[config.mk]
export PLATFORM = asap7
export DESIGN_NAME = qq_cmd_frontend
export DESIGN_NICKNAME = d
export VERILOG_FILES = /design/src/rtl/qq_pkg.sv /design/src/rtl/qq_cmd_fifo.sv /design/src/rtl/qq_cmd_frontend.sv
export SDC_FILE = /design/constraint.sdc
export NUM_CORES = 1
export LEC_CHECK = 0
export ABC_AREA = 1
export ABC_CLOCK_PERIOD_IN_PS = 289
export BUFFER_PORTS_ARGS = -buffer_cell BUFx2_ASAP7_75t_R
export CORE_MARGIN = 1.2
export CORE_UTILIZATION = 50
export CORNER = TC
export CTS_CLUSTER_DIAMETER = 50
export DETAILED_ROUTE_END_ITERATION = 10
export PLACE_DENSITY = 0.73
export SETUP_SLACK_MARGIN = 2.0
export SKIP_CTS_REPAIR_TIMING = 1
export SLEW_MARGIN = 10
export SYNTH_ARGS = -nofsm -noshare
export SYNTH_HDL_FRONTEND = slang
export SYNTH_SLANG_ARGS = --single-unit
export TNS_END_PERCENT = 1
[constraint.sdc]
# times in ps, capacitances in fF
create_clock -name clk -period 289 [get_ports clk]
set_input_delay 57.8 -clock clk [delete_from_list [all_inputs] [get_ports clk]]
set_output_delay 57.8 -clock clk [all_outputs]
set_load 5 [all_outputs]
[src/rtl/qq_pkg.sv]
// ---------------------------------------------------------------------------
// qq_pkg
//   Types and constants shared by the QuickQ command front-end and the
//   control FSM it feeds.
//   - qq_op_t      : host command opcode (enqueue / dequeue)
//   - fe_state_t   : one-hot state encoding of the front-end FSM
//   - QQ_EMPTY_KEY : all-ones key; the same value the control FSM uses to
//                    fill empty slots, reused here as the error response.
// ---------------------------------------------------------------------------
package qq_pkg;

   typedef enum logic {
      QQ_ENQ = 1'b0,
      QQ_DEQ = 1'b1
   } qq_op_t;

   typedef enum logic [3:0] {
      FE_IDLE  = 4'b0001,
      FE_ISSUE = 4'b0010,
      FE_WAIT  = 4'b0100,
      FE_RESP  = 4'b1000
   } fe_state_t;

   // Widest key supported; users slice the low DATA_W bits (DATA_W <= 64).
   localparam int unsigned QQ_MAX_KEY_W = 64;
   localparam logic [QQ_MAX_KEY_W-1:0] QQ_EMPTY_KEY = '1;

endpackage

[src/rtl/qq_cmd_fifo.sv]
// ---------------------------------------------------------------------------
// qq_cmd_fifo
//   Synchronous show-ahead FIFO of host commands ({op, data}).
//   Full/empty are derived from an occupancy count. A push while full is
//   dropped even if a pop happens in the same cycle (no pass-through).
// Ports
//   clk, rst        : clock, synchronous active-high reset (empties FIFO)
//   push, push_op,
//   push_data       : write request and command payload
//   pop             : consume the head entry (ignored when empty)
//   head_op,
//   head_data       : current head entry, valid while !empty
//   full, empty     : occupancy flags
// ---------------------------------------------------------------------------
module qq_cmd_fifo
   import qq_pkg::*;
#(
   parameter int DATA_W = 32,
   parameter int DEPTH  = 4
) (
   input  logic              clk,
   input  logic              rst,
   input  logic              push,
   input  qq_op_t            push_op,
   input  logic [DATA_W-1:0] push_data,
   input  logic              pop,
   output qq_op_t            head_op,
   output logic [DATA_W-1:0] head_data,
   output logic              full,
   output logic              empty
);

   localparam int PW = $clog2(DEPTH);
   localparam logic [PW:0] DEPTH_C = (PW+1)'(DEPTH);

   logic [DATA_W:0]   mem_q [DEPTH];
   logic [PW-1:0]     wr_ptr_q, wr_ptr_d;
   logic [PW-1:0]     rd_ptr_q, rd_ptr_d;
   logic [PW:0]       count_q, count_d;
   logic              do_push, do_pop;

   assign full      = (count_q == DEPTH_C);
   assign empty     = (count_q == '0);
   assign do_push   = push && !full;
   assign do_pop    = pop && !empty;
   assign head_op   = qq_op_t'(mem_q[rd_ptr_q][DATA_W]);
   assign head_data = mem_q[rd_ptr_q][DATA_W-1:0];

   always_comb begin
      wr_ptr_d = wr_ptr_q;
      rd_ptr_d = rd_ptr_q;
      count_d  = count_q;
      // Pointers are log2(DEPTH) bits and wrap on their own.
      if (do_push) wr_ptr_d = wr_ptr_q + PW'(1);
      if (do_pop)  rd_ptr_d = rd_ptr_q + PW'(1);
      case ({do_push, do_pop})
         2'b10:   count_d = count_q + (PW+1)'(1);
         2'b01:   count_d = count_q - (PW+1)'(1);
         default: count_d = count_q;
      endcase
   end

   always_ff @(posedge clk) begin
      if (rst) begin
         wr_ptr_q <= '0;
         rd_ptr_q <= '0;
         count_q  <= '0;
      end else begin
         wr_ptr_q <= wr_ptr_d;
         rd_ptr_q <= rd_ptr_d;
         count_q  <= count_d;
      end
   end

   // Storage needs no reset: entries are only read while count_q says valid.
   always_ff @(posedge clk) begin
      if (do_push) mem_q[wr_ptr_q] <= {push_op, push_data};
   end

endmodule

[src/rtl/qq_cmd_frontend.sv]
// ---------------------------------------------------------------------------
// qq_cmd_frontend
//   Serialising command front-end for the QuickQ priority queue. Host
//   commands are buffered in qq_cmd_fifo, then issued one at a time to the
//   control FSM as single-cycle enq/deq strobes. Each command produces
//   exactly one response, in command order.
//
// Handshakes (both sides): a transfer happens on a rising clk edge where
//   valid && ready. The source holds valid and its payload stable until the
//   transfer; ready may be any value and does not depend on valid.
//   req_*  : host -> front-end (req_ready = FIFO not full)
//   rsp_*  : front-end -> host (rsp_valid held with stable data/err)
//
// Ports
//   clk, rst                        : clock, synchronous active-high reset
//   req_valid/req_ready/req_op/
//   req_data                        : host command (op 0 = enq, 1 = deq)
//   enq, deq, enq_data              : strobes and key to the control FSM
//   q_done, q_full, q_empty,
//   q_deq_data                      : status from the control FSM
//   rsp_valid/rsp_ready/rsp_data/
//   rsp_err                         : response to the host
// ---------------------------------------------------------------------------
module qq_cmd_frontend
   import qq_pkg::*;
#(
   parameter int DATA_W  = 32,
   parameter int DEPTH   = 4,
   parameter int TIMEOUT = 255
) (
   input  logic              clk,
   input  logic              rst,
   input  logic              req_valid,
   output logic              req_ready,
   input  logic              req_op,
   input  logic [DATA_W-1:0] req_data,
   output logic              enq,
   output logic              deq,
   output logic [DATA_W-1:0] enq_data,
   input  logic              q_done,
   input  logic              q_full,
   input  logic              q_empty,
   input  logic [DATA_W-1:0] q_deq_data,
   output logic              rsp_valid,
   input  logic              rsp_ready,
   output logic [DATA_W-1:0] rsp_data,
   output logic              rsp_err
);

   localparam int CW = $clog2(TIMEOUT + 1);
   localparam logic [CW-1:0]     TIMEOUT_C = CW'(TIMEOUT);
   localparam logic [DATA_W-1:0] ERR_KEY   = QQ_EMPTY_KEY[DATA_W-1:0];

   fe_state_t         state_q, state_d;
   qq_op_t            cmd_op_q, cmd_op_d;
   logic [DATA_W-1:0] cmd_data_q, cmd_data_d;
   logic [CW-1:0]     cnt_q, cnt_d;
   logic [DATA_W-1:0] rsp_data_q, rsp_data_d;
   logic              rsp_err_q, rsp_err_d;

   qq_op_t            fifo_op;
   logic [DATA_W-1:0] fifo_data;
   logic              fifo_full, fifo_empty, fifo_pop;

   qq_cmd_fifo #(
      .DATA_W (DATA_W),
      .DEPTH  (DEPTH)
   ) u_fifo (
      .clk       (clk),
      .rst       (rst),
      .push      (req_valid),
      .push_op   (qq_op_t'(req_op)),
      .push_data (req_data),
      .pop       (fifo_pop),
      .head_op   (fifo_op),
      .head_data (fifo_data),
      .full      (fifo_full),
      .empty     (fifo_empty)
   );

   // All host/FSM-facing outputs decode from registered state only.
   assign req_ready = !fifo_full;
   assign enq       = (state_q == FE_ISSUE) && (cmd_op_q == QQ_ENQ);
   assign deq       = (state_q == FE_ISSUE) && (cmd_op_q == QQ_DEQ);
   assign enq_data  = cmd_data_q;
   assign rsp_valid = (state_q == FE_RESP);
   assign rsp_data  = rsp_data_q;
   assign rsp_err   = rsp_err_q;

   always_comb begin
      state_d    = state_q;
      cmd_op_d   = cmd_op_q;
      cmd_data_d = cmd_data_q;
      cnt_d      = cnt_q;
      rsp_data_d = rsp_data_q;
      rsp_err_d  = rsp_err_q;
      fifo_pop   = 1'b0;

      case (state_q)
         FE_IDLE: begin
            if (!fifo_empty) begin
               fifo_pop   = 1'b1;
               cmd_op_d   = fifo_op;
               cmd_data_d = fifo_data;
               // Commands the queue cannot honour right now are rejected
               // without ever strobing the control FSM.
               if ((fifo_op == QQ_ENQ && q_full) ||
                   (fifo_op == QQ_DEQ && q_empty)) begin
                  rsp_err_d  = 1'b1;
                  rsp_data_d = ERR_KEY;
                  state_d    = FE_RESP;
               end else begin
                  state_d = FE_ISSUE;
               end
            end
         end

         FE_ISSUE: begin
            cnt_d   = '0;
            state_d = FE_WAIT;
         end

         FE_WAIT: begin
            if (cnt_q != TIMEOUT_C) cnt_d = cnt_q + CW'(1);
            // A completion in the last allowed WAIT cycle still wins over
            // the timeout.
            if (q_done) begin
               rsp_data_d = (cmd_op_q == QQ_DEQ) ? q_deq_data : '0;
               rsp_err_d  = 1'b0;
               state_d    = FE_RESP;
            end else if (cnt_d == TIMEOUT_C) begin
               rsp_data_d = ERR_KEY;
               rsp_err_d  = 1'b1;
               state_d    = FE_RESP;
            end
         end

         FE_RESP: begin
            if (rsp_ready) state_d = FE_IDLE;
         end

         default: state_d = FE_IDLE;
      endcase
   end

   always_ff @(posedge clk) begin
      if (rst) begin
         state_q    <= FE_IDLE;
         cmd_op_q   <= QQ_ENQ;
         cmd_data_q <= '0;
         cnt_q      <= '0;
         rsp_data_q <= '0;
         rsp_err_q  <= 1'b0;
      end else begin
         state_q    <= state_d;
         cmd_op_q   <= cmd_op_d;
         cmd_data_q <= cmd_data_d;
         cnt_q      <= cnt_d;
         rsp_data_q <= rsp_data_d;
         rsp_err_q  <= rsp_err_d;
      end
   end

endmodule

[asap7_excerpts/config.mk]
# From asap7/config.mk (excerpt)
# A value set with ?= is a default, which the design's own settings replace.
export DONT_USE_CELLS          = *x1p*_ASAP7* *xp*_ASAP7*
export DONT_USE_CELLS          += SDF* ICG*
export MIN_ROUTING_LAYER       ?= M2
export MIN_CLK_ROUTING_LAYER   ?= M4
export MAX_ROUTING_LAYER       ?= M7
[asap7_excerpts/tech.lef]
# From asap7/lef/asap7_tech_1x_201209.lef (excerpt)
LAYER M1
  TYPE ROUTING ;
  DIRECTION VERTICAL ;
  PITCH 0.036 ;
  WIDTH 0.018 ;
END M1
LAYER M2
  TYPE ROUTING ;
  DIRECTION HORIZONTAL ;
  WIDTH 0.018 ;
  PITCH 0.045 0.036 ;
END M2
LAYER M3
  TYPE ROUTING ;
  DIRECTION VERTICAL ;
  PITCH 0.036 ;
  WIDTH 0.018 ;
END M3
LAYER M4
  TYPE ROUTING ;
  DIRECTION HORIZONTAL ;
  PITCH 0.048 ;
  WIDTH 0.024 ;
END M4
LAYER M5
  TYPE ROUTING ;
  DIRECTION VERTICAL ;
  PITCH 0.048 ;
  WIDTH 0.024 ;
END M5
LAYER M6
  TYPE ROUTING ;
  DIRECTION HORIZONTAL ;
  PITCH 0.064 ;
  WIDTH 0.032 ;
END M6
LAYER M7
  TYPE ROUTING ;
  DIRECTION VERTICAL ;
  PITCH 0.064 ;
  WIDTH 0.032 ;
  TYPE ROUTING ;
  DIRECTION VERTICAL ;
END M7
# From asap7/lef/asap7sc7p5t_28_R_1x_220121a.lef (excerpt)
SITE asap7sc7p5t
  CLASS CORE ;
  SIZE 0.054 BY 0.270 ;
END asap7sc7p5t
[asap7_excerpts/setRC.tcl]
# From asap7/setRC.tcl (excerpt)
# kohm/um and fF/um, for estimates until the routed wires are extracted.
set_layer_rc -layer M2 -resistance 4.62311E-02 -capacitance 1.84542E-01
set_layer_rc -layer M3 -resistance 3.63251E-02 -capacitance 1.53955E-01
set_layer_rc -layer M4 -resistance 2.03083E-02 -capacitance 1.89434E-01
set_layer_rc -layer M5 -resistance 1.93005E-02 -capacitance 1.71593E-01
set_layer_rc -layer M6 -resistance 1.18619E-02 -capacitance 1.76146E-01
set_layer_rc -layer M7 -resistance 1.25311E-02 -capacitance 1.47030E-01
set_wire_rc -signal -resistance 3.23151E-02 -capacitance 1.73323E-01
set_wire_rc -clock -resistance 5.13971E-02 -capacitance 1.44549E-01
[asap7_excerpts/cells.lib]
/* Parts of the Liberty data used for synthesis and timing (excerpt, values as in the source).
   Cells: for some kinds of gate, the type with the most instances after synthesis of the first run.
   It also covers part of the worst setup path after synthesis of the first run. Some of that path's
   arcs have their delay table, with only the index points near the path's slews and loads. Of an
   arc's conditions, only those that set its delay on the path are kept. Further tables are
   examples, with their first few index points only. Units and nominal conditions, the same in each
   file, are given once. Other cells, attributes and tables are omitted. */
/* asap7/lib/NLDM/asap7sc7p5t_AO_RVT_TT_nldm_211120.lib.gz */
library (asap7sc7p5t_AO_RVT_TT_nldm_211120) {
  delay_model : table_lookup;
  capacitive_load_unit (1,ff);
  leakage_power_unit : "1pW";
  time_unit : "1ps";
  voltage_unit : "1V";
  nom_temperature : 25;
  nom_voltage : 0.7;
  operating_conditions (PVT_0P7V_25C) {
    process : 1;
    temperature : 25;
    voltage : 0.7;
  }
  cell (AO21x1_ASAP7_75t_R) {
    area : 0.08748;
    leakage_power () {
      value : 121.333;
    }
    pin (Y) {
      direction : output;
      function : "(A1 * A2) + (B)";
    }
    pin (A1) {
      direction : input;
      capacitance : 0.556025;
    }
    pin (A2) {
      direction : input;
      capacitance : 0.57002;
    }
    pin (B) {
      direction : input;
      capacitance : 0.570737;
    }
  }
}
/* asap7/lib/NLDM/asap7sc7p5t_INVBUF_RVT_TT_nldm_220122.lib.gz */
library (asap7sc7p5t_INVBUF_RVT_TT_nldm_211120) {
  lu_table_template (delay_template_7x7_x1) {
    variable_1 : input_net_transition;
    variable_2 : total_output_net_capacitance;
  }
  cell (BUFx3_ASAP7_75t_R) {
    area : 0.08748;
    pin (Y) {
      direction : output;
      function : "A";
      timing () {
        related_pin : "A";
        timing_sense : positive_unate;
        timing_type : combinational;
        cell_fall (delay_template_7x7_x1) {
          index_1 ("5, 10, 20, 40");
          index_2 ("5.76, 11.52");
          values ( \
            "22.6254, 29.2754", \
            "24.3236, 30.9962", \
            "27.9728, 34.4761", \
            "34.4179, 41.1153" \
          );
        }
      }
    }
    pin (A) {
      direction : input;
      capacitance : 0.62959;
    }
  }
  cell (INVx2_ASAP7_75t_R) {
    area : 0.05832;
    pin (Y) {
      direction : output;
      function : "!A";
      timing () {
        related_pin : "A";
        timing_sense : negative_unate;
        timing_type : combinational;
        cell_fall (delay_template_7x7_x1) {
          index_1 ("5, 10, 20");
          index_2 ("2.88, 5.76");
          values ( \
            "8.12161, 12.8499", \
            "9.83937, 14.5092", \
            "12.9774, 18.1067" \
          );
        }
      }
    }
    pin (A) {
      direction : input;
      capacitance : 1.19281;
    }
  }
}
/* asap7/lib/NLDM/asap7sc7p5t_OA_RVT_TT_nldm_211120.lib.gz */
library (asap7sc7p5t_OA_RVT_TT_nldm_211120) {
  lu_table_template (delay_template_7x7_x1) {
    variable_1 : input_net_transition;
    variable_2 : total_output_net_capacitance;
  }
  cell (OA21x2_ASAP7_75t_R) {
    area : 0.10206;
    pin (Y) {
      direction : output;
      function : "(A1 * B) + (A2 * B)";
      timing () {
        related_pin : "B";
        timing_sense : positive_unate;
        timing_type : combinational;
        when : "(A1 * !A2)";
        cell_rise (delay_template_7x7_x1) {
          index_1 ("10, 20, 40");
          index_2 ("1.44, 2.88");
          values ( \
            "22.9436, 26.6196", \
            "25.2324, 28.9025", \
            "29.2952, 33.0099" \
          );
        }
      }
    }
    pin (A1) {
      direction : input;
      capacitance : 0.554684;
    }
    pin (A2) {
      direction : input;
      capacitance : 0.584891;
    }
    pin (B) {
      direction : input;
      capacitance : 0.572654;
    }
  }
}
/* asap7/lib/NLDM/asap7sc7p5t_SEQ_RVT_TT_nldm_220123.lib */
library (asap7sc7p5t_SEQ_RVT_TT_nldm_220123) {
  power_lut_template (passive_power_template_7x1) {
    variable_1 : input_transition_time;
  }
  cell (DFFHQNx1_ASAP7_75t_R) {
    area : 0.2916;
    leakage_power () {
      value : 229.737;
    }
    pin (QN) {
      direction : output;
      function : "IQN";
    }
    pin (CLK) {
      direction : input;
      capacitance : 0.474736;
      internal_power () {
        when : "(!D * !QN)";
        fall_power (passive_power_template_7x1) {
          index_1 ("5, 10, 20");
          values ( \
            "0.573837, 0.570405, 0.564506" \
          );
        }
      }
    }
    pin (D) {
      direction : input;
      capacitance : 0.558822;
    }
    ff (IQN,IQNN) {
      clocked_on : "CLK";
      next_state : "!D";
    }
  }
}
/* asap7/lib/NLDM/asap7sc7p5t_SIMPLE_RVT_TT_nldm_211120.lib.gz */
library (asap7sc7p5t_SIMPLE_RVT_TT_nldm_211120) {
  lu_table_template (delay_template_7x7_x1) {
    variable_1 : input_net_transition;
    variable_2 : total_output_net_capacitance;
  }
  cell (AND2x2_ASAP7_75t_R) {
    area : 0.08748;
    pin (Y) {
      direction : output;
      function : "(A * B)";
      timing () {
        related_pin : "A";
        timing_sense : positive_unate;
        timing_type : combinational;
        cell_fall (delay_template_7x7_x1) {
          index_1 ("10, 20, 40");
          index_2 ("1.44, 2.88");
          values ( \
            "21.725, 24.9537", \
            "25.4196, 28.5315", \
            "32.0602, 35.2617" \
          );
        }
      }
    }
    pin (A) {
      direction : input;
      capacitance : 0.483326;
    }
    pin (B) {
      direction : input;
      capacitance : 0.526322;
    }
  }
  cell (NAND2x1_ASAP7_75t_R) {
    area : 0.08748;
    leakage_power () {
      value : 91.2355;
    }
    pin (Y) {
      direction : output;
      function : "(!A) + (!B)";
      timing () {
        related_pin : "B";
        timing_sense : negative_unate;
        timing_type : combinational;
        cell_rise (delay_template_7x7_x1) {
          index_1 ("20, 40, 80");
          index_2 ("0.72, 1.44");
          values ( \
            "13.3084, 16.7799", \
            "17.7759, 22.5123", \
            "24.1527, 30.6965" \
          );
        }
      }
    }
    pin (A) {
      direction : input;
      capacitance : 0.990183;
    }
    pin (B) {
      direction : input;
      capacitance : 0.990331;
    }
  }
  cell (OR3x1_ASAP7_75t_R) {
    area : 0.08748;
    pin (Y) {
      direction : output;
      function : "(A) + (B) + (C)";
      timing () {
        related_pin : "A";
        timing_sense : positive_unate;
        timing_type : combinational;
        cell_fall (delay_template_7x7_x1) {
          index_1 ("10, 20, 40");
          index_2 ("0.72, 1.44, 2.88");
          values ( \
            "26.7856, 30.3813, 36.3023", \
            "29.6559, 33.2429, 39.1567", \
            "35.1281, 38.7962, 44.7739" \
          );
        }
      }
    }
    pin (A) {
      direction : input;
      capacitance : 0.591509;
    }
    pin (B) {
      direction : input;
      capacitance : 0.553062;
    }
    pin (C) {
      direction : input;
      capacitance : 0.553348;
    }
  }
}
Yosys cells after proc, flatten, opt, wreduce, memory -nomap -nowiden

Memory sizes are Yosys's and may differ from the RTL's. A register that Yosys moved wholly into a read port is not among the register bits.
Index checks and enable logic that the tools add are counted.

Bits in writable memories: 132
Memories: 1
Bits of input ports: 72
Bits in registers: 85
Output and inout port bits: 69
Logic and storage cells: 74

Memory list:

| memory       | depth | width | read ports | clocked after Yosys merged registers in | write ports | RTL line          | text |
|---|---|---|---|---|---|---|---|
| u_fifo.mem_q | 4     | 33    | 1          | 1                                       | 1           | qq_cmd_fifo.sv:36 | `logic [DATA_W:0] mem_q [DEPTH];` |

Eq/ne operators: 13
Bitwise gates (word level): 3
Mux-type cells: 27
Reduce and logical (&&, ||, !) cells: 16
$add $sub $neg: 5

Operator list:

| operator                                                        | count |
|---|---|
| 32-bit two-way mux                                              | 5 |
| 32-bit one-hot mux with 2 select lines                          | 1 |
| 4-bit two-way mux                                               | 5 |
| 8-bit two-way mux                                               | 2 |
| 4-bit one-hot mux with 4 select lines                           | 1 |
| 8-bit one-hot mux with 2 select lines                           | 1 |
| 8-bit by 1-bit adder with 8-bit output, second input constant   | 1 |
| 8-bit == test, second input constant                            | 1 |
| 1-bit two-way mux                                               | 8 |
| 8-bit != test, second input constant                            | 1 |
| 1-bit logical AND                                               | 6 |
| 3-bit one-hot mux with 2 select lines                           | 1 |
| 2-bit nonzero test                                              | 3 |
| 2-bit by 1-bit adder with 2-bit output, second input constant   | 2 |
| 4-bit by 1-bit == test with 1-bit output, second input constant | 1 |
| 4-bit by 2-bit == test with 1-bit output, second input constant | 1 |
| 4-bit by 3-bit == test with 1-bit output, second input constant | 1 |
| 4-bit == test, second input constant                            | 1 |
| 2-bit two-way mux                                               | 2 |
| 2-bit != test, second input constant                            | 2 |
| 4-bit AND reduction                                             | 1 |
| 3-bit by 1-bit adder with 3-bit output, second input constant   | 1 |
| 3-bit == test, second input constant                            | 1 |
| 3-bit zero test                                                 | 1 |
| other kinds (11)                                                | 14 |

Longest topological paths before layout

Gate-level depths: netlist of the first run.

Depth in word-level cells: 7
Gate-level depth with buffers: 10
Gate-level depth less buffers: 9

Hierarchy

A second synthesis of the first run with hierarchy kept.

Cell total of the unflattened synthesis: 1094
Area total of the unflattened synthesis: 145.348 um2

Modules (own cells, without submodules):

| module          | cells each | area an instance (um2) | instances |
|---|---|---|---|
| qq_cmd_fifo     | 667        | 92.277                 | 1 |
| qq_cmd_frontend | 427        | 53.071                 | 1 |

Worst setup path before layout of the first run

Ideal clock, no wire load.

Path kind: reg2reg
Start point: register u_fifo.count_q[0]
End point: memory u_fifo.mem_q[2][15] (netlist bit)
Arrival time: 285.8 ps
Clock period less this slack: 303.8 ps
Setup time: 18.0 ps
Stages on the path, launching flop included: 10
Path slack: -14.8 ps
Required time: 271.0 ps
Cells stage by stage: DFFHQNx1 AND2x2 NAND2x2 AND2x2 INVx2 OR3x1 BUFx3 BUFx3 NAND2x1 OA21x2

Cells in the longest elaborated chain, start to end: 5

RTL lines:

| what                                    | RTL line              | text |
|---|---|---|
| start: declaration                      | qq_cmd_fifo.sv:39     | `logic [PW:0] count_q, count_d;` |
| start signal: assignment                | qq_cmd_fifo.sv:71     | `count_q <= count_d;` |
| 3-bit == test                           | qq_cmd_fifo.sv:42     | `assign full = (count_q == DEPTH_C);` |
| 1-bit zero test                         | n/a                   |  |
| net req_ready                           | qq_cmd_frontend.sv:34 | `output logic req_ready,` |
| 1-bit logical AND                       | qq_cmd_fifo.sv:44     | `assign do_push = push && !full;` |
| 1-bit two-way mux                       | qq_cmd_fifo.sv:77     | `if (do_push) mem_q[wr_ptr_q] <= {push_op, push_data};` |
| 1-bit two-way mux (not written as such) | qq_cmd_fifo.sv:77     |  |
| end: declaration                        | qq_cmd_fifo.sv:36     |  |

The timed path passes the listed nets, and every way through them passes these cells.

Worst setup path in the final report of the first run

Start point: register state_q[2]
End point: output port enq

Cells in the longest elaborated chain, start to end: 2

RTL lines:

| what                                     | RTL line               | text |
|---|---|---|
| start: declaration                       | qq_cmd_frontend.sv:54  | `fe_state_t state_q, state_d;` |
| start signal: assignment                 | qq_cmd_frontend.sv:155 | `state_q <= state_d;` |
| 4-bit by 2-bit == test with 1-bit output | qq_cmd_frontend.sv:83  | `assign enq = (state_q == FE_ISSUE) && (cmd_op_q == QQ_ENQ);` |
| 1-bit logical AND                        | qq_cmd_frontend.sv:83  |  |
| end: declaration                         | qq_cmd_frontend.sv:37  | `output logic enq,` |

No other way between the ends.

The excerpt's cells in the synthesized netlist of the first run

Cells by type:

| cell type                     | count | total area (um2) |
|---|---|---|
| AO21x1                        | 240   | 20.995 |
| DFFHQNx1                      | 219   | 63.860 |
| NAND2x1                       | 112   | 9.798 |
| OA21x2                        | 72    | 7.348 |
| AND2x2                        | 17    | 1.487 |
| BUFx3                         | 8     | 0.700 |
| OR3x1                         | 5     | 0.437 |
| INVx2                         | 3     | 0.175 |
| types not in the excerpt (21) | 380   | 34.263 |
| total                         | 1056  | 139.064 |

Worst setup path after synthesis of the first run, arc by arc

Ideal clock, no wire load.

Path kind: reg2reg
Clock arrival at the launching flip-flop: 0.0 ps

Arc by arc:

| cell type | arc     | edges      | input slew (ps) | output load (fF) | cell delay (ps) |
|---|---|---|---|---|---|
| DFFHQNx1  | CLK->QN | rise->fall | 0.0             | 3.23             | 58.7 |
| AND2x2    | A->Y    | fall->fall | 37.2            | 2.66             | 33.8 |
| NAND2x2   | B->Y    | fall->rise | 14.5            | 6.12             | 21.6 |
| AND2x2    | B->Y    | rise->rise | 35.1            | 1.19             | 27.3 |
| INVx2     | A->Y    | rise->fall | 11.5            | 3.75             | 11.7 |
| OR3x1     | A->Y    | fall->fall | 14.8            | 1.70             | 32.8 |
| BUFx3     | A->Y    | fall->fall | 18.6            | 8.17             | 30.2 |
| BUFx3     | A->Y    | fall->fall | 22.8            | 9.90             | 33.6 |
| NAND2x1   | B->Y    | fall->rise | 26.6            | 0.57             | 14.0 |
| OA21x2    | B->Y    | rise->rise | 16.0            | 0.56             | 22.1 |

Arrival time: 285.8 ps
Required time: 271.0 ps
Path slack: -14.8 ps

==> results of run 1 <==
[worst reg2reg max path, stage by stage, from the launching register on]
cell and delay (ps):
DFFHQNx1 66, NOR2x2 26, NAND3x2 27, INVx4 14, NAND2x2 19, AOI21x1 18, NAND3x1 22, AOI21x1 19
NAND2x2 23, BUFx12f 28, AOI21x1 16
[metal layers]
| layer | global-route usage (%) | wire length (um) |
|---|---|---|
| M5 | 2.330 | 85 |
| M7 | 0 | 0 |
| M2 | 22.04 | 1145 |
| M3 | 15.98 | 1211 |
| M4 | 2.025 | 239 |
| M6 | 0 | 0 |
[cells in the final DEF (no fill, tap or decap), drive strengths merged, types with 17 or more instances in the layout]
cell type | netlist | routed
AND3 | 40 | 40
OA21 | 72 | 72
DFFHQN | 219 | 219
AOI21 | 46 | 46
AND2 | 17 | 17
NOR2 | 83 | 83
INV | 94 | 94
BUF | 75 | 296
NAND2 | 115 | 115
AOI211 | 32 | 32
AO21 | 240 | 240
[stage by stage]
| step | util, % | cell area, sq um | std cells | hold slack (ps) | setup TNS [ps] |
|---|---|---|---|---|---|
| final | 59.50 | 163.0 | 1399 | 4.476 | -62.22 |
| after floorplan | - | 139.2 | 1056 | 51.41 | -306.6 |
| after CTS | 57.28 | 156.9 | 1324 | -15.73 | -140.4 |
| after global placement | 55.10 | 150.9 | 1281 | 52.61 | 0 |
| after global routing | 59.50 | 163.0 | 1399 | -0.1020 | -340.4 |
| after detailed placement | 55.10 | 150.9 | 1281 | 52.96 | 0 |
[area by class of cell]
class | count | share of cell area, %
tap | 122 | 2.183
timing repair buffer | 253 | 12.44
multi-input combinational | 668 | 39.91
clock buffer | 43 | 3.668
inverter | 94 | 2.603
sequential | 219 | 39.19
[report_power, final]
group,switching (W),internal [W],leakage (nW)
logic,0.000917,0.000783,82.8
registers,0.000223,0.00148,49.7
clock network,0.000303,0.000374,7.69
[flip-flops by register name, summed over array words and instances (netlist names), named ones only]
name             count
rsp_err              1
state_q              4
enq_data            32
u_fifo.mem_q       132
u_fifo.wr_ptr_q      2
cmd_op_q             1
cnt_q                8
u_fifo.count_q       3
u_fifo.rd_ptr_q      2
rsp_data            32
[cell families (layout without fill, tap and decap cells)]
| group | Yosys count | count (layout) | synth area share (%) |
|---|---|---|---|
| buf+inv | 169 | 390 | 7.475 |
| xor+xnor | 1 | 1 | 0.1153 |
| flops | 219 | 219 | 45.92 |
| compound gates | 401 | 401 | 29.27 |
| simple gates | 266 | 266 | 17.22 |
[final timing paths]
path                                   start                   to
worst max-delay path              state_q[2]                  enq
worst min register to register  rsp_data[17]         rsp_data[17]
worst max register to register      cnt_q[1]          rsp_data[7]
worst min-delay path            req_data[10]  u_fifo.mem_q[3][10]
==> flow_metrics.tcl, run 1 <==
set metrics [dict create \
    run_status "finished with violations" \
    violations "setup timing" \
    async_reset_ff_share_pct 0 \
    min_delay_path_depth 3 \
    yosysMostFrequentCell "AO21x1" \
    hold_path_class "in -> reg" \
    crit_required_ps 231 \
    yosysTopAreaCellShare_pct 45.92 \
    grt_start_max_net_pins 46 \
    dpl_worst_slack_ps 3.631 \
    portBuffers 140 \
    synth_seq_cells 219 \
    viasPerCell 6.795 \
    critPathSlowestCell "DFFHQNx1" \
    clock-sinks 219 \
    endpoint_kind "output pin" \
    gr-usage-all-layers_pct 8.629 \
    drive_gt1_share_pct 31.56 \
    start_util_pct 50.77 \
    dp_hpwl_mm 1.715 \
    slew_viol_final 0 \
    crit_arrival_ps 258 \
    cp.depth 5 \
    final_antenna_net_count 0 \
    cts_inserted_buffers 26 \
    syn_inst 1056 \
    peakVddDrop_mv 12.53 \
    synth.distinct_cells 29 \
    gp_congestion 0.5292 \
    yosys_warnings 1 \
    p_total_w 0.004086 \
    cts_tree "done" \
    drc 0 \
    p_leak_nw 140.2 \
    die-area_sq_um 363.9 \
    r2r_slack_ps 3 \
    cp.buffers_inverters 2 \
    root_buffer "BUFx4" \
    avgSynthCellArea_sq_um 0.1317 \
    grt_pass1_wl_mm 4.223 \
    path_cells "NAND2x1 > INVx1 > AND3x4 > AND2x4 > BUFx6f" \
    cap_violations 0 \
    ff_latch_area_sq_um 63.88 \
    slowest_delay_ps 60 \
    synth_area_leaders "DFFHQNx1 (46%), AO21x1 (15%), NAND2x1 (7.0%)" \
    grt_overflow_total 0 \
    seq_area_frac_synth_pct 45.92 \
    clockBufferDepth 3 \
    rsz0062_at_grt "yes" \
    finalCritPeriodShare_pct 109.1 \
    synthFlopType "DFFHQNx1" \
    drt_iter0_drc 215 \
    start_kind "register" \
    synthesis.area_sq_um 139.1 \
    crit_type "reg -> out" \
    critPathMaxFanout 4 \
    io_pins 141 \
    fmax_ghz 3.171 \
    hold_violations 0 \
    dr.pass1.iters 3 \
    ys_top_cells_by_count "AO21x1 (240), DFFHQNx1 (219), NAND2x1 (112), INVx1 (90), NOR2x1 (81)" \
    htree_levels 1 \
    clk_pin_slew_ps 16 \
    grt_pass1_vias 8638 \
    postSynthNetCount 1128 \
    synth_area_leader_cell "DFFHQNx1" \
    worst_slack_ps -26.35 \
    vias 9506 \
    syn_to_final_growth_pct 17.19 \
    rows 61 \
    cellPowerDensity_nw_per_um2 25070 \
    finalClockSkew_ps 6.781 \
    worst_slew_pin_slew_ps 118.1 \
    avgRoutedWirePerCell_um 1.916 \
    die_width_um 19.08 \
    core_area_sq_um 273.9 \
    die_y_um 19.08 \
    r2r_cells 10 \
    crit_family "simple AND/OR/NAND/NOR gates" \
    period_needed_ps 315.3 \
    wl_mm 2.681 \
    fillers 1452 \
    finalSetupViolations 3 \
    finalNetCount 1334 \
    slew-limit-headroom_pct 63.09 \
    multi_input_area_sq_um 65.04 \
    diodes 0 \
    clk_latency_ps 96 \
]
(Power assumes the default switching activity.)
==> run 2, diff against run 1 <==
Settings changed: ABC_AREA 1 to not set.
==> run 2 against run 1 <==
The flow still finishes with violations (setup timing); critical endpoint unchanged; via count up 13%; final area up 6.0%; largest cell class unchanged; sequential cell count unchanged; register-to-register slack worse by 12 ps; highest routed layer unchanged; utilization is 0.14 points lower; first-iteration DRC count rose by 25%; count of clock-buffer cells in the layout increased by 4; synthesized cell count is 12% higher.
==> flow_metrics.tcl, run 2 <==
set metrics [dict create \
    run_status "finished with violations" \
    violations "setup timing" \
    io_pins 141 \
    hold_path_class "in -> reg" \
    start_util_pct 50.70 \
    yosysTopAreaCellShare_pct 43.26 \
    synth_area_leader_cell "DFFHQNx1" \
    wirelength_m2_mm 1.200 \
    cts_tree "done" \
    final_cell_mix "BUFx2 (222), DFFHQNx1 (218), NAND2x1 (169)" \
    wl_mm 2.988 \
    finalCritPeriodShare_pct 111.4 \
    viasPerCell 7.001 \
    dpl_worst_slack_ps 10.88 \
    syn_inst 1187 \
    crit_type "reg -> out" \
    postSynthNetCount 1259 \
    synth_compound_gate_area_share_pct 22.66 \
    largest_reg_flops 132 \
    p_total_w 0.004423 \
    critPathMaxFanout 3 \
    final_antenna_net_count 0 \
    slew_viol_final 0 \
    drc 0 \
    dp_hpwl_mm 1.903 \
    clock-sinks 219 \
    seq_area_frac_synth_pct 43.26 \
    rows 63 \
    endpoint_kind "output pin" \
    multi_input_area_sq_um 69.91 \
    grt_overflow_total 0 \
    synth_comb_area_leader "simple AND/OR/NAND/NOR gates" \
    crit_arrival_ps 264 \
    period_needed_ps 321.9 \
    finalSetupViolations 15 \
    final_common_cell "BUFx2" \
    synthesis.area_sq_um 147.6 \
    worst_slew_pin_slew_ps 171.8 \
    synth_area_leaders "DFFHQNx1 (43%), NAND2x1 (10%), OA211x2 (8.1%)" \
    gp_congestion 0.5388 \
    finalClockSkew_ps 7.067 \
    vias 10790 \
    dr.pass1.iters 4 \
    synth.distinct_cells 27 \
    root_buffer "BUFx4" \
    start_kind "register" \
    avgRoutedWirePerCell_um 1.939 \
    synth_seq_cells 219 \
    core_area_sq_um 291.2 \
    ff_latch_area_sq_um 63.89 \
    crit_required_ps 231 \
    grt_start_max_net_pins 101 \
    regMostFlops "u_fifo.mem_q" \
    gr-usage-all-layers_pct 8.908 \
    clk_latency_ps 97 \
    clk_pin_slew_ps 16 \
    rsz0062_at_grt "yes" \
    hold_violations 0 \
    cts_inserted_buffers 26 \
    synth-adder-area-share_pct 0 \
    diodes 0 \
    drt_iter0_drc 268 \
    slew-limit-headroom_pct 46.32 \
    die-area_sq_um 383.5 \
    fmax_ghz 3.107 \
    die_width_um 19.58 \
    synthSimpleGateAreaFrac_pct 24.27 \
    dr_wl_m3_mm 1.436 \
    drive_gt1_share_pct 34.28 \
    avgSynthCellArea_sq_um 0.1244 \
    portBuffers 140 \
    m4_length_um 242 \
    fillers 1600 \
    grt_pass1_wl_mm 4.617 \
    synthFlopType "DFFHQNx1" \
    syn_to_final_growth_pct 17.08 \
    worst_slack_ps -32.87 \
    cellPowerDensity_nw_per_um2 25590 \
    synthXorXnorAreaFrac_pct 0.4346 \
    die_y_um 19.58 \
    yosys_warnings 1 \
    clockBufferDepth 3 \
    finalNetCount 1467 \
    grt_pass1_vias 9475 \
    async_reset_ff_share_pct 0 \
    yosysMostFrequentCell "DFFHQNx1" \
    cap_violations 0 \
    peakVddDrop_mv 8.560 \
    htree_levels 1 \
    p_leak_nw 150.6 \
    ys_top_cells_by_count "DFFHQNx1 (219), NAND2x1 (169), INVx1 (149), AO21x1 (137), OA211x2 (103)" \
]
==> run 2: layout make-up <==
type                    instances  area share (%)
clock buffers                  47           3.703
multi-input cells             725           40.45
flip-flops and latches        219           36.97
well taps                     126           2.126
clock inverters                 1         0.04218
inverters                     149           3.788
repair buffers                274           12.92
==> run 2: metal layers <==
metal	track usage (%)	share of wire (%)
M7	0	0
M6	0	0
M5	2.576	3.6
M4	1.855	8.1
M3	17.33	48
M2	21.78	40
==> run 2: worst max-delay path, stage by stage (launching register included) <==
cell	delay (ps)
DFFHQNx1	53
BUFx3	25
INVx2	7
AND4x1	34
AND2x2	27
BUFx6f	19
==> run 2: metrics by stage <==
step                      utilization, %  std cells  hold WS, ps  instance area [sq um]  setup TNS (ps)
after floorplan                        -       1187        63.64                  147.6          -202.2
after global placement             54.97       1412        64.82                  160.1               0
after detailed placement           54.97       1412        64.93                  160.1               0
after CTS                          57.20       1460       -17.36                  166.5          -127.0
after global routing               59.36       1541     -0.01764                  172.8          -137.4
final                              59.36       1541        4.140                  172.8          -134.9
==> run 2: report_power, final <==
part           switching, W  internal [W]  total [W]
Sequential         0.000205       0.00153    0.00173
Clock              0.000317      0.000395   0.000712
Combinational       0.00103      0.000944    0.00198
Total               0.00156       0.00287    0.00442
==> run 2: logic make-up after synthesis <==
kind of cell / after synthesis
AO/OA/AOI/OAI: 325
XOR/XNOR: 4
buffers and inverters: 243
flip-flops: 219
AND/OR/NAND/NOR: 396
==> run 2: final timing paths <==
path,slack (ps),depth (start not counted),endpoint,start
max,-33,5,enq,state_q[1]
min,4,3,u_fifo.mem_q[1][12],req_data[12]
max reg2reg,-9,5,enq_data[21],register
min reg2reg,63,2,register,u_fifo.rd_ptr_q[1]
==> run 3, diff against run 2 <==
Settings changed: CORE_UTILIZATION 50 to 40, PLACE_DENSITY 0.73 to 0.6.
==> run 3 against run 2 <==
The flow still finishes with violations (setup timing); final area rose by 0.24%; utilization decreased by 11 points; global-route usage decreased by 1.1 points; critical path depth is 1 lower; count of clock-buffer cells in the layout did not move; hold slack better by 0.32 ps; sequential cell count unchanged; non-clock buffer count rose by 1; clock skew rose by 2.3 ps; sequential power hardly changed; cell count rose by 0.91%; die area up 22%; largest cell class unchanged; largest power group unchanged.
==> flow_metrics.tcl, run 3 (synthesis gave the netlist of run 2 again) <==
set metrics [dict create \
    run_status "finished with violations" \
    violations "setup timing" \
    fmax_ghz 3.136 \
    avgRoutedWirePerCell_um 2.041 \
    endpoint_kind "output pin" \
    root_buffer "BUFx4" \
    final_antenna_net_count 0 \
    worst_slew_pin_slew_ps 154.9 \
    grt_overflow_total 0 \
    viasPerCell 6.964 \
    cap_violations 0 \
    drc 0 \
    slowest_delay_ps 55 \
    syn_to_final_growth_pct 17.36 \
    clockBufferDepth 3 \
    final_common_cell "DFFHQNx1" \
    highest-signal-layer "M5" \
    htree_levels 1 \
    regMostFlops "u_fifo.mem_q" \
    diodes 0 \
    finalCritPeriodShare_pct 110.3 \
    crit_type "reg -> out" \
    clk_latency_ps 99 \
    p_leak_nw 150.6 \
    wirelength_m2_mm 1.391 \
    critPathMaxFanout 4 \
    fin_area_sq_um 173.3 \
    hold_path_class "in -> reg" \
    portBuffers 140 \
    tns_ps -116.7 \
    finalSetupViolations 17 \
    final_cell_mix "DFFHQNx1 (218), BUFx2 (217), NAND2x1 (169)" \
    dr.pass1.iters 4 \
    wl_mm 3.173 \
    crit_required_ps 231 \
    grt_pass1_vias 9514 \
    finalNetCount 1469 \
    period_needed_ps 318.9 \
    finalClockSkew_ps 9.394 \
    critPathSlowestCell "DFFHQNx1" \
    vias 10830 \
    hold_violations 0 \
    m4_length_um 258 \
    drt_iter0_drc 218 \
    start_kind "register" \
    dr_wl_m3_mm 1.429 \
    path_cells "BUFx3 > AND4x1 > AND2x2 > BUFx6f" \
    start_util_pct 40.86 \
    rsz0062_at_grt "yes" \
    worst_slack_ps -29.89 \
    rows 70 \
    slew-limit-headroom_pct 51.58 \
    grt_start_max_net_pins 89 \
    slew_viol_final 0 \
    cellPowerDensity_nw_per_um2 25750 \
    die_width_um 21.61 \
    largest_reg_flops 132 \
    gp_congestion 0.5215 \
    dp_hpwl_mm 2.056 \
    cts_tree "done" \
    clk_pin_slew_ps 16 \
    core_area_sq_um 361.3 \
    die-area_sq_um 467.0 \
    crit_arrival_ps 261 \
    peakVddDrop_mv 5.290 \
    cts_inserted_buffers 27 \
    io_pins 141 \
    die_y_um 21.61 \
    clock-sinks 219 \
    grt_pass1_wl_mm 4.807 \
    drive_gt1_share_pct 34.20 \
    gr-usage-all-layers_pct 7.854 \
    placed_area_sq_um 160.9 \
]
==> run 3: cell types whose count changed in the layout (fill, tap and decap cells not counted), sizes merged <==
| cell | before | now |
|---|---|---|
| BUF | 321 | 322 |
| INV | 150 | 149 |
==> run 3: final timing paths <==
check | to | depth (start not counted) | startpoint | slack (ps)
setup / recovery | enq | 4 | state_q[0] | -30
setup reg to reg | rsp_data[15] | 7 | state_q[1] | -5
hold reg to reg | enq_data[29] | 2 | enq_data[29] | 66
hold / removal | u_fifo.mem_q[0][6] | 3 | req_data[6] | 4
==> run 3: area by class of cell <==
class                           count  area [sq um]
Clock buffer                       47         6.707
Fill cell                        1907         188.0
Inverter                          149         6.532
Multi-Input combinational cell    725         69.91
Sequential cell                   219         63.89
Tap cell                          140         4.082
Timing Repair Buffer              275         22.13
==> run 3: critical path: cells and delay by family (launching register included) <==
family / cells / cell delay, ps
simple gates: 2 / 66
buf+inv: 2 / 43
flops: 1 / 55
==> run 3: report_power, final <==
| group | switching (W) | total [W] | leakage [nW] | internal [W] |
|---|---|---|---|---|
| sequential | 0.000205 | 0.00174 | 49.7 | 0.00153 |
| clock | 0.000316 | 0.000740 | 8.75 | 0.000423 |
| combinational | 0.00104 | 0.00199 | 92.1 | 0.000950 |
==> run 3: routing by layer <==
metal,vias to the layer above,GRT usage (%)
M5,0,1.785
M2,5834,19.49
M6,0,0
M1,4382,-
M7,-,0
M4,107,2.136
M3,506,14.93
==> run 3: per-stage QoR <==
stage	hold WS, ps	util, %	total power [W]	instances	setup WS, ps
4_1_cts	-18.80	46.39	0.004459	1481	-55.07
3_5_place_dp	65.07	44.53	0.003732	1434	11.58
5_1_grt	-0.2146	47.95	0.004622	1555	-41.85
6_report	4.465	47.95	0.004462	1555	-29.89
3_3_place_gp	64.93	44.53	0.003724	1434	14.69
2_1_floorplan	63.64	-	0.003358	1187	-7.927
